===== src/rtl/multi_debouncer.sv =====
// Multi-channel button debouncer: 2-flop synchronisers, one shared sample tick,
// and a per-channel stability counter that must see STABLE_COUNT disagreeing ticks.
module multi_debouncer #(
  parameter int   CHANNELS     = 4,
  parameter int   THRESHOLD    = 50,
  parameter int   STABLE_COUNT = 7,
  parameter logic INIT_LEVEL   = 1'b0
) (
  input  logic                clk,
  input  logic                reset_n,
  input  logic                enable,
  input  logic [CHANNELS-1:0] buttonIn,
  output logic [CHANNELS-1:0] buttonOut,
  output logic [CHANNELS-1:0] risingEdge,
  output logic [CHANNELS-1:0] fallingEdge,
  output logic                tick
);

  localparam int TW = (THRESHOLD > 1) ? $clog2(THRESHOLD) : 1;
  localparam int CW = $clog2(STABLE_COUNT + 1);
  localparam logic [TW-1:0] TICK_LAST = TW'(THRESHOLD - 1);
  localparam logic [CW-1:0] STAB_LAST = CW'(STABLE_COUNT - 1);
  localparam logic [CHANNELS-1:0] INIT_VEC = {CHANNELS{INIT_LEVEL}};

  logic [CHANNELS-1:0]         sync1_q, sync2_q;
  logic [TW-1:0]               tick_cnt_q, tick_cnt_d;
  logic [CHANNELS-1:0][CW-1:0] stab_q, stab_d;
  logic [CHANNELS-1:0]         out_q, out_d;
  logic [CHANNELS-1:0]         rise_q, rise_d;
  logic [CHANNELS-1:0]         fall_q, fall_d;

  assign tick = enable && (tick_cnt_q == TICK_LAST);

  always_comb begin
    tick_cnt_d = tick_cnt_q;
    if (enable) begin
      tick_cnt_d = (tick_cnt_q == TICK_LAST) ? '0 : tick_cnt_q + 1'b1;
    end
  end

  // Channel state only moves on a tick; edge pulses are produced alongside the output flip.
  always_comb begin
    stab_d = stab_q;
    out_d  = out_q;
    rise_d = '0;
    fall_d = '0;
    for (int i = 0; i < CHANNELS; i++) begin
      if (tick) begin
        if (sync2_q[i] == out_q[i]) begin
          stab_d[i] = '0;
        end else if (stab_q[i] == STAB_LAST) begin
          stab_d[i] = '0;
          out_d[i]  = sync2_q[i];
          rise_d[i] = sync2_q[i];
          fall_d[i] = ~sync2_q[i];
        end else begin
          stab_d[i] = stab_q[i] + 1'b1;
        end
      end
    end
  end

  always_ff @(posedge clk or negedge reset_n) begin
    if (!reset_n) begin
      sync1_q    <= INIT_VEC;
      sync2_q    <= INIT_VEC;
      tick_cnt_q <= '0;
      stab_q     <= '0;
      out_q      <= INIT_VEC;
      rise_q     <= '0;
      fall_q     <= '0;
    end else begin
      sync1_q    <= buttonIn;
      sync2_q    <= sync1_q;
      tick_cnt_q <= tick_cnt_d;
      stab_q     <= stab_d;
      out_q      <= out_d;
      rise_q     <= rise_d;
      fall_q     <= fall_d;
    end
  end

  assign buttonOut   = out_q;
  assign risingEdge  = rise_q;
  assign fallingEdge = fall_q;

endmodule


===== config.mk =====
export PLATFORM = ihp-sg13g2
export DESIGN_NAME = multi_debouncer
export DESIGN_NICKNAME = d
export VERILOG_FILES = /design/src/rtl/multi_debouncer.sv
export SDC_FILE = /design/constraint.sdc
export NUM_CORES = 1
export LEC_CHECK = 0
export BUFFER_PORTS_ARGS = -buffer_cell sg13g2_buf_2
export CORE_MARGIN = 20
export CORE_UTILIZATION = 50
export CTS_CLUSTER_DIAMETER = 200
export DETAILED_ROUTE_END_ITERATION = 8
export GPL_TIMING_DRIVEN = 0
export HOLD_SLACK_MARGIN = 0.12
export PLACE_DENSITY = 0.72
export SLEW_MARGIN = 20
export SYNTH_ARGS = -nofsm -noshare
export SYNTH_HDL_FRONTEND = slang
export SYNTH_SLANG_ARGS = --single-unit

===== constraint.sdc =====
create_clock -name clk -period 1.1 [get_ports clk]
set_input_delay 0.055 -clock clk [delete_from_list [all_inputs] [get_ports clk]]
set_output_delay 0.055 -clock clk [all_outputs]
set_load 0.02 [all_outputs]

==> results.txt, run 1 <==
status - finished with violations
violated checks - setup timing
drt total wl - 4.96 mm
via total after detailed routing - 1275
clock network latency to the later pin of the worst-skew pair - 0.22 ns
power density normalized to cell area - 756 nW/um^2
Post-Route Skew - 0.00626 ns
Clk pwr share - 0.206
Tightest Pin Transition - 0.234 ns
Boundary Pins - 20
largest net degree at the start of global routing - 9
Final setup viols - 2
non-filler instance count after layout - 208
Worst Path Class, Setup - reg2reg
Post-Synthesis Mean Instance Area - 21.3 um^2
final critical-path share of the clock period - 1.01
Taps Inserted - 0
number of pins exceeding their max-slew limit in the final report - 0
max-slew headroom at the worst pin - 0.907
H-tree levels - 3
Logic pwr share - 0.101
required time reported for the critical path endpoint - 1.19 ns
Final ANT Viol Nets - 0
post-synth design cell area - 3120 um^2
setup repair after global routing missed its margin - yes
number of instances in the placed design - 177
synthesized instance count - 147
number of iterations in the first detailed-routing pass - 4
final hold violation count - 0
Cells on Worst Hold Path - 0
share of final-layout standard cells stronger than drive strength 1 - 0.288
fraction of power spent switching nets - 0.167
diode count - 0
Final min period - 1.11 ns
Std-Cell Core Area - 5950 um^2
Yosys reg bits - 38
share of power burned in registers - 0.693
Chip Width - 119 um
cell-internal power - 2.44 mW
final weighted congestion in routability-driven placement - 0.483
fraction of the yosys area taken by sequential cells - 0.596
Post-route DRC - 0
f_max - 897 MHz
DP Wirelength - 3.26 mm
maximum buffer depth of the clock tree - 2
detailed-route vias per instance - 6.13
leakage power - 159 nW
area of placed instances - 3380 um^2
P&R area growth vs syn - 24.1%
Starting DRT DRC Count - 101
final sum of negative setup slack - -0.0242 ns
area of the multi-input gates - 1110 um^2
cell area after layout - 3880 um^2
final worst-path setup slack - -0.0150 ns
CP startpoint kind - flip-flop
mean routed wirelength per cell - 23.9 um
Yosys cell types - 25
Post-Place Setup Slack - -0.609 ns
global-route total usage across every layer - 0.0532
TritonCTS clock tree - done
largest fanout of any net on the critical path - 7
clock root cell - buf_4
number of antenna violations at the first check in global routing - 0
kind of end point of the critical path - flip-flop
die height - 119 um
filler cell count - 270
Rows - 20
Critical Path AT - 1.20 ns
Core Util, Final - 0.652
Starting Density - 0.525
max capacitance violation total - 0
number of cells traversed by the worst register-to-register path - 8
clock sink count - 38
synthesized net count - 154
Max rail drop VDD - 0.00520 V
Port-buffer cells - 19
via count of the first global-routing pass - 1311
die footprint - 14200 um^2
wire length of the first global-routing pass - 8.06 mm
TritonCTS Buffers - 9
Worst-path clk slew - 0.04 ns
final-layout worst hold slack - 0.196 ns
Storage cell area - 1870 um^2
pins over their fanout limit - 0
global route total overflow - 0
P_sw - 0.489 mW
warning count from the yosys run - 1
sum of internal, switching and leakage power - 2.93 mW
type of the most critical hold path - reg2reg
Final #Nets - 215
[layout make-up]
class                      instances  share of cell area
sequential                        38               0.482
buffer                             3              0.0271
clock buffer                       9              0.0337
inverter                           6             0.00983
clock inverter                     2             0.00281
timing repair buffer              52               0.157
multi-input combinational         98               0.287
[logic make-up (layout without fill, tap and decap cells)]
logic type	count (synthesis)	in the layout	synth area share
flops	38	38	0.596
mux	5	5	0.0290
simple gates	62	62	0.207
buf+inv	11	72	0.0610
xor+xnor	4	4	0.0186
compound gates	27	27	0.0888
[Yosys cell counts (all sizes together)]
| cell | n | area share |
|---|---|---|
| a21o | 3 | 0.012 |
| a21oi | 2 | 0.0058 |
| a221oi | 3 | 0.014 |
| a22oi | 3 | 0.010 |
| and2 | 5 | 0.015 |
| buf | 5 | 0.049 |
| dfrbpq | 38 | 0.60 |
| inv | 6 | 0.012 |
| mux2 | 5 | 0.029 |
| nand2 | 10 | 0.023 |
| nand2b | 13 | 0.038 |
| nand3 | 8 | 0.023 |
| nand4 | 3 | 0.010 |
| nor2 | 4 | 0.0093 |
| nor2b | 2 | 0.0058 |
| nor3 | 6 | 0.017 |
| nor4 | 8 | 0.056 |
| o21ai | 16 | 0.046 |
| or2 | 3 | 0.0087 |
| xnor2 | 3 | 0.014 |
| xor2 | 1 | 0.0046 |
[placed cells by master (no fill, tap or decap), types with 2 or more instances in the layout]
cell and count:
a21o_1 3, a21oi_1 2, a221oi_1 3, a22oi_1 3, and2_1 4, buf_1 20
buf_16 4, buf_2 20, buf_4 10, buf_8 4, dfrbpq_1 33, dfrbpq_2 5
dlygate4sd3_1 6, inv_1 7, mux2_1 5, nand2_1 9, nand2b_1 13, nand3_1 8
nand4_1 3, nor2_1 3, nor3_1 2, nor3_2 4, nor4_2 8, o21ai_1 16
or2_1 3, xnor2_1 3
[routing by layer]
metal	wire, um	track usage	vias to the layer above
Metal1	-	-	672
Metal2	2820	0.148	567
Metal3	1950	0.0749	33
Metal4	181	0	3
Metal5	12	0	-
[sequential cells by signal, summed over array words and instances, names as in the netlist]
| signal | cells |
|---|---|
| buttonOut | 4 |
| fallingEdge | 4 |
| risingEdge | 4 |
| stab_q | 12 |
| sync1_q | 4 |
| sync2_q | 4 |
| tick_cnt_q | 6 |
[final timing paths]
| check | start | endpoint | slack [ns] |
|---|---|---|---|
| setup / recovery | tick_cnt_q[0] | stab_q[8] | -0.01 |
| hold / removal | sync1_q[1] | sync2_q[1] | 0.20 |
| setup reg to reg | tick_cnt_q[0] | stab_q[8] | -0.01 |
| hold reg to reg | sync1_q[1] | sync2_q[1] | 0.20 |
| max in group asynchronous | reset_n | tick_cnt_q[2] | 0.18 |
| min in group asynchronous | reset_n | sync2_q[3] | 0.36 |
[power by group through the flow]
stage | combinational, mW | clock (mW) | sequential, mW
2_1_floorplan | 0.182 | 0 | 2.02
3_3_place_gp | 0.224 | 0 | 2.03
3_5_place_dp | 0.247 | 0 | 2.04
4_1_cts | 0.271 | 0.627 | 2.02
5_1_grt | 0.327 | 0.679 | 2.04
6_report | 0.295 | 0.605 | 2.03
[worst max-delay path: stages (launching register included)]
cell and delay (ns):
dfrbpq_2 0.19, and2_2 0.11, nand4_1 0.14, buf_4 0.13, buf_8 0.08, inv_4 0.03
buf_8 0.07, nand3_1 0.11, o21ai_1 0.11
[timing repair]
action	4_1_cts	5_1_grt
hold buffers	6	0
pin swaps	13	4
resized for setup	30	5
endpoints found under the hold margin	6	0
setup buffers	9	8
setup endpoints to repair	25	21
Power figures use the tool's default switching activity.
==> inputs of run 2 (changes only) <==
--- a/config.mk
+++ b/config.mk
@@ -13,6 +13,7 @@
 export GPL_TIMING_DRIVEN = 0
 export HOLD_SLACK_MARGIN = 0.12
 export PLACE_DENSITY = 0.72
+export REMOVE_ABC_BUFFERS = 1
 export SLEW_MARGIN = 20
 export SYNTH_ARGS = -nofsm -noshare
 export SYNTH_HDL_FRONTEND = slang
==> run 2 against run 1 <==
  * The run now ends clean
  * Clock skew shrank 0.0032 ns
  * First-iteration DRC count shrank 9.9%
  * Die area is the same
  * Critical path type unchanged
  * Via count shrank 6.3%
  * Cell area shrank 6.5%
  * Clock power grew 1%
  * Routed wire length shrank 2.3%
  * Total power shrank 2.5%
==> results.txt, run 2 (synthesis results as in run 1) <==
number of pins exceeding their max-slew limit in the final report - 0 (unchanged)
area of placed instances - 3240 um^2 (was 3380 um^2)
largest fanout of any net on the critical path - 8 (was 7)
f_max - 917 MHz (was 897 MHz)
Post-route DRC - 0 (unchanged)
die height - 119 um (unchanged)
drt total wl - 4.85 mm (was 4.96 mm)
fraction of power spent switching nets - 0.167 (about the same)
wire length of the first global-routing pass - 7.54 mm (was 8.06 mm)
Largest regs - stab_q: 12 flops, tick_cnt_q: 6 flops (unchanged)
P_sw - 0.477 mW (was 0.489 mW)
commonest cells after routing, fill and taps aside - dfrbpq_1, buf_2, o21ai_1, buf_1, nand2b_1 (was dfrbpq_1, buf_1, buf_2, o21ai_1, nand2b_1)
Post-Place Setup Slack - -0.368 ns (was -0.609 ns)
largest stage delay on the critical path - 0.19 ns (about the same)
final critical-path share of the clock period - 0.991 (was 1.01)
Boundary Pins - 20 (unchanged)
setup repair after global routing missed its margin - yes (unchanged)
Final min period - 1.09 ns (was 1.11 ns)
Worst Path Class, Setup - reg2reg (unchanged)
power density normalized to cell area - 788 nW/um^2 (was 756 nW/um^2)
final hold violation count - 0 (unchanged)
number of antenna violations at the first check in global routing - 0 (unchanged)
max capacitance violation total - 0 (unchanged)
cell with the biggest individual delay on the critical path - dfrbpq_2 (unchanged)
detailed-route vias per instance - 6.07 (was 6.13)
share of final-layout standard cells stronger than drive strength 1 - 0.259 (was 0.288)
Logic pwr share - 0.081 (was 0.101)
largest net degree at the start of global routing - 9 (unchanged)
H-tree levels - 3 (unchanged)
TritonCTS clock tree - done (unchanged)
final worst-path setup slack - 0.00999 ns (was -0.0150 ns)
top register by number of flip-flops - stab_q (unchanged)
final weighted congestion in routability-driven placement - 0.483 (about the same)
maximum buffer depth of the clock tree - 2 (unchanged)
Crit path buffers/inverters - 4 (unchanged)
Starting Density - 0.525 (unchanged)
via total after detailed routing - 1195 (was 1275)
CP startpoint kind - flip-flop (unchanged)
DP Wirelength - 3.23 mm (was 3.26 mm)
Final ANT Viol Nets - 0 (unchanged)
number of iterations in the first detailed-routing pass - 4 (unchanged)
P&R area growth vs syn - 16.1% (was 24.1%)
status - finished, final reports clean (was finished with violations)
kind of end point of the critical path - flip-flop (unchanged)
cell area after layout - 3630 um^2 (was 3880 um^2)
cell-internal power - 2.38 mW (was 2.44 mW)
clock network latency to the later pin of the worst-skew pair - 0.22 ns (about the same)
die footprint - 14200 um^2 (unchanged)
Top Family by Delay on Critical Path - buffers and inverters (was simple AND/OR/NAND/NOR gates)
leakage power - 166 nW (was 159 nW)
Starting DRT DRC Count - 91 (was 101)
global-route total usage across every layer - 0.0492 (was 0.0532)
Port-buffer cells - 19 (unchanged)
Post-Route Skew - 0.00307 ns (was 0.00626 ns)
sum of internal, switching and leakage power - 2.86 mW (was 2.93 mW)
via count of the first global-routing pass - 1226 (was 1311)
max-slew headroom at the worst pin - 0.909 (was 0.907)
Std-Cell Core Area - 5950 um^2 (unchanged)
Chip Width - 119 um (unchanged)
Final setup viols - 0 (was 2)
Max rail drop VDD - 0.0180 V (was 0.00520 V)
type of the most critical hold path - in2async (was reg2reg)
diode count - 0 (unchanged)
Clk pwr share - 0.214 (was 0.206)
Critical Path AT - 1.18 ns (was 1.20 ns)
required time reported for the critical path endpoint - 1.19 ns (about the same)
most frequent standard cell in the layout excluding fill and tap cells - dfrbpq_1 (unchanged)
Rows - 20 (unchanged)
clock root cell - buf_4 (unchanged)
max reg flops - 12 (unchanged)
Taps Inserted - 0 (unchanged)
clock sink count - 38 (unchanged)
share of power burned in registers - 0.705 (was 0.693)
global route total overflow - 0 (unchanged)
mean routed wirelength per cell - 24.6 um (was 23.9 um)
Tightest Pin Transition - 0.228 ns (was 0.234 ns)
Final #Nets - 204 (was 215)
TritonCTS Buffers - 9 (unchanged)
Worst-path clk slew - 0.04 ns (about the same)
cells along the critical path - and2_2 -> nand4_1 -> buf_2 -> buf_8 -> inv_8 -> buf_16 -> nand3_1 -> o21ai_1 (was and2_2 -> nand4_1 -> buf_4 -> buf_8 -> inv_4 -> buf_8 -> nand3_1 -> o21ai_1)
pins over their fanout limit - 0 (unchanged)
run 2: cell count changes in the layout (fill, tap and decap cells not counted), sizes merged:
cell and delta:
buf -10, dlygate4sd3 -1
run 2: layout make-up:
| cell class | count | area (um^2) |
|---|---|---|
| clock inverter | 2 | 10.9 |
| fill | 305 | 2320 |
| multi-input combinational | 98 | 1090 |
| inverter | 6 | 45.4 |
| sequential | 38 | 1870 |
| timing repair buffer | 44 | 481 |
| clock buffer | 9 | 131 |
run 2: power by group through the flow:
stage	sequential [mW]	combinational, mW	clock, mW
2_1_floorplan	2.04	0.111	0
3_3_place_gp	2.05	0.142	0
3_5_place_dp	2.04	0.191	0
4_1_cts	2.02	0.230	0.631
5_1_grt	2.02	0.252	0.681
6_report	2.02	0.231	0.611
run 2: worst reg2reg max path, stage by stage (launching register included):
cell      delay, ns
dfrbpq_2       0.19
and2_2         0.11
nand4_1        0.11
buf_2          0.13
buf_8          0.10
inv_8          0.03
buf_16         0.07
nand3_1        0.10
o21ai_1        0.12
run 2: worst paths after layout:
kind                                from  depth (start not counted)  slack [ns]              to
max                        tick_cnt_q[0]                          8        0.01       stab_q[7]
min                              reset_n                          2        0.16      sync2_q[1]
max reg2reg                tick_cnt_q[0]                          8        0.01       stab_q[7]
min reg2reg                   sync1_q[3]                          0        0.20      sync2_q[3]
max in group asynchronous        reset_n                          3        0.64  fallingEdge[3]
min in group clk              sync1_q[3]                          0        0.20      sync2_q[3]
run 2: per-stage QoR:
step / hold WS (ns) / TNS [ns] / utilization / std cells
3_3_place_gp: 0.146 / -22.02 / 0.528 / 161
4_1_cts: 0.156 / -0.0377 / 0.600 / 193
6_report: 0.159 / 0 / 0.609 / 197
2_1_floorplan: 0.0872 / -14.43 / - / 142
3_5_place_dp: 0.146 / -3.10 / 0.544 / 174
5_1_grt: 0.158 / -0.228 / 0.609 / 197
run 2: repair_timing:
action,4_1_cts,5_1_grt
hold buffers,5,0
resized for setup,17,4
setup endpoints to repair,20,12
setup buffers,3,4
pin swaps,3,4
hold endpoints to repair,5,0
run 2: per-layer routing:
layer | wire length, um | vias up | global-route usage
Metal5 | 0 | - | 0
Metal4 | 70 | 0 | 0
Metal3 | 1800 | 14 | 0.0655
Metal2 | 2980 | 530 | 0.142
Metal1 | - | 651 | -
==> inputs of run 3 (changes only) <==
==> constraint.sdc (replaced) <==
create_clock -name clk -period 1.1 [get_ports clk]
set_input_delay 0.11 -clock clk [delete_from_list [all_inputs] [get_ports clk]]
set_output_delay 0.11 -clock clk [all_outputs]
set_load 0.02 [all_outputs]
==> run 3 against run 2 <==
  * Clock power barely moved
  * Cell area up 0.75%
  * Die area did not move
  * First-iteration DRC count down 18%
  * Largest power group unchanged
  * Global-route usage about the same
  * Clock skew rose by 0.00076 ns
  * Register-to-register slack is essentially flat
  * Highest routed layer unchanged
  * Critical endpoint unchanged
  * Via count is 1.1% lower
  * Non-clock buffer count is the same
  * Core utilization is 0.46 points higher
  * Clock-buffer cell count unchanged
==> results.txt, run 3 (synthesis results as in run 1) <==
status - finished, final reports clean (unchanged)
mean routed wirelength per cell - 24.3 um (was 24.6 um)
maximum buffer depth of the clock tree - 2 (unchanged)
Largest regs - stab_q: 12 flops, tick_cnt_q: 6 flops (unchanged)
final-layout worst hold slack - 0.195 ns (was 0.159 ns)
Boundary Pins - 20 (unchanged)
via total after detailed routing - 1182 (was 1195)
final hold violation count - 0 (unchanged)
f_max - 914 MHz (was 917 MHz)
Std-Cell Core Area - 5950 um^2 (unchanged)
clock root cell - buf_4 (unchanged)
Final ANT Viol Nets - 0 (unchanged)
via count of the first global-routing pass - 1221 (was 1226)
Final min period - 1.09 ns (about the same)
Starting Density - 0.525 (unchanged)
Final setup viols - 0 (unchanged)
global-route total usage across every layer - 0.0489 (was 0.0492)
cell area after layout - 3650 um^2 (was 3630 um^2)
final weighted congestion in routability-driven placement - 0.483 (unchanged)
clock sink count - 38 (unchanged)
Worst-path clk slew - 0.04 ns (about the same)
Max rail drop VDD - 0.0180 V (about the same)
Chip Width - 119 um (unchanged)
Metal4 wire length - 34 um (was 70 um)
Worst Path Class, Setup - reg2reg (unchanged)
Post-route DRC - 0 (unchanged)
Taps Inserted - 0 (unchanged)
number of pins exceeding their max-slew limit in the final report - 0 (unchanged)
number of iterations in the first detailed-routing pass - 4 (unchanged)
wire length of the first global-routing pass - 7.46 mm (was 7.54 mm)
top register by number of flip-flops - stab_q (unchanged)
Core Util, Final - 0.614 (was 0.609)
largest net degree at the start of global routing - 9 (unchanged)
TritonCTS Buffers - 9 (unchanged)
global route total overflow - 0 (unchanged)
Final #Nets - 204 (unchanged)
number of antenna violations at the first check in global routing - 0 (unchanged)
CP startpoint kind - flip-flop (unchanged)
DP Wirelength - 3.23 mm (unchanged)
share of final-layout standard cells stronger than drive strength 1 - 0.264 (was 0.259)
Tightest Pin Transition - 0.236 ns (was 0.228 ns)
Port-buffer cells - 19 (unchanged)
most frequent standard cell in the layout excluding fill and tap cells - dfrbpq_1 (unchanged)
type of the most critical hold path - reg2reg (was in2async)
area of placed instances - 3240 um^2 (unchanged)
Starting DRT DRC Count - 75 (was 91)
power density normalized to cell area - 783 nW/um^2 (was 788 nW/um^2)
max reg flops - 12 (unchanged)
die footprint - 14200 um^2 (unchanged)
setup repair after global routing missed its margin - yes (unchanged)
routed length on Metal2 - 2.96 mm (was 2.98 mm)
max-slew headroom at the worst pin - 0.906 (was 0.909)
die height - 119 um (unchanged)
kind of end point of the critical path - flip-flop (unchanged)
pins over their fanout limit - 0 (unchanged)
P&R area growth vs syn - 17.0% (was 16.1%)
clock network latency to the later pin of the worst-skew pair - 0.22 ns (about the same)
H-tree levels - 3 (unchanged)
Post-Route Skew - 0.00383 ns (was 0.00307 ns)
required time reported for the critical path endpoint - 1.19 ns (about the same)
commonest cells after routing, fill and taps aside - dfrbpq_1, buf_2, o21ai_1, buf_1, nand2b_1 (unchanged)
detailed-route vias per instance - 6.00 (was 6.07)
TritonCTS clock tree - done (unchanged)
Critical Path AT - 1.18 ns (about the same)
Metal3 routed WL - 1.80 mm (about the same)
leakage power - 165 nW (was 166 nW)
diode count - 0 (unchanged)
Rows - 20 (unchanged)
final critical-path share of the clock period - 0.994 (was 0.991)
drt total wl - 4.79 mm (was 4.85 mm)
max capacitance violation total - 0 (unchanged)
largest fanout of any net on the critical path - 8 (unchanged)
## run 3: cell types whose count changed in the layout (fill, tap and decap cells not counted)
cell,before,now
buf_4,10,11
nor3_1,4,3
buf_2,21,19
buf_8,2,3
nor3_2,2,3
## run 3: report_power, final
group          internal [mW]  switching (mW)
sequential              1.97          0.0448
combinational          0.105           0.127
clock                  0.305           0.309
## run 3: layout make-up
cell class	count	area, um^2
Timing Repair Buffer	44	501
Clock inverter	2	10.9
Inverter	6	45.4
Fill cell	304	2300
Multi-Input combinational cell	98	1100
Sequential cell	38	1870
Clock buffer	9	131
## run 3: critical path: stages, from the launching register on
cell,delay [ns]
dfrbpq_2,0.19
and2_2,0.11
nand4_1,0.11
buf_2,0.13
buf_8,0.09
inv_8,0.03
buf_16,0.07
nand3_1,0.10
o21ai_1,0.12
## run 3: routing by layer
layer   vias up  share of wire  GRT usage
Metal4        0         0.0071          0
Metal2      524           0.62      0.140
Metal1      652              -          -
Metal3        6           0.38     0.0660
Metal5        -              0          0
## run 3: what timing repair did
item / 4_1_cts / 5_1_grt
pin swaps: 3 / 7
hold endpoints to repair: 5 / 0
endpoints found under the setup margin: 20 / 12
hold buffers: 5 / 0
setup buffers: 5 / 2
gates resized for setup: 17 / 8
## run 3: metrics by stage
stage | total power, mW | setup TNS (ns) | std cells | worst slack [ns]
6_report | 2.86 | 0 | 197 | 0.00627
4_1_cts | 2.88 | -0.0377 | 195 | -0.0159
5_1_grt | 2.96 | -0.255 | 197 | -0.0563
3_5_place_dp | 2.23 | -3.11 | 174 | -0.368
3_3_place_gp | 2.19 | -22.07 | 161 | -0.999
2_1_floorplan | 2.15 | -14.49 | 142 | -0.684
## run 3: path summary, 6_finish.rpt
check / from / end / slack (ns) / depth (start not counted)
setup reg to reg: tick_cnt_q[0] / stab_q[7] / 0.006 / 8
setup / recovery: tick_cnt_q[0] / stab_q[7] / 0.006 / 8
hold / removal: sync1_q[3] / sync2_q[3] / 0.20 / 0
min in group asynchronous: reset_n / sync2_q[1] / 0.21 / 2
hold reg to reg: sync1_q[3] / sync2_q[3] / 0.20 / 0
max in group asynchronous: reset_n / risingEdge[0] / 0.58 / 3
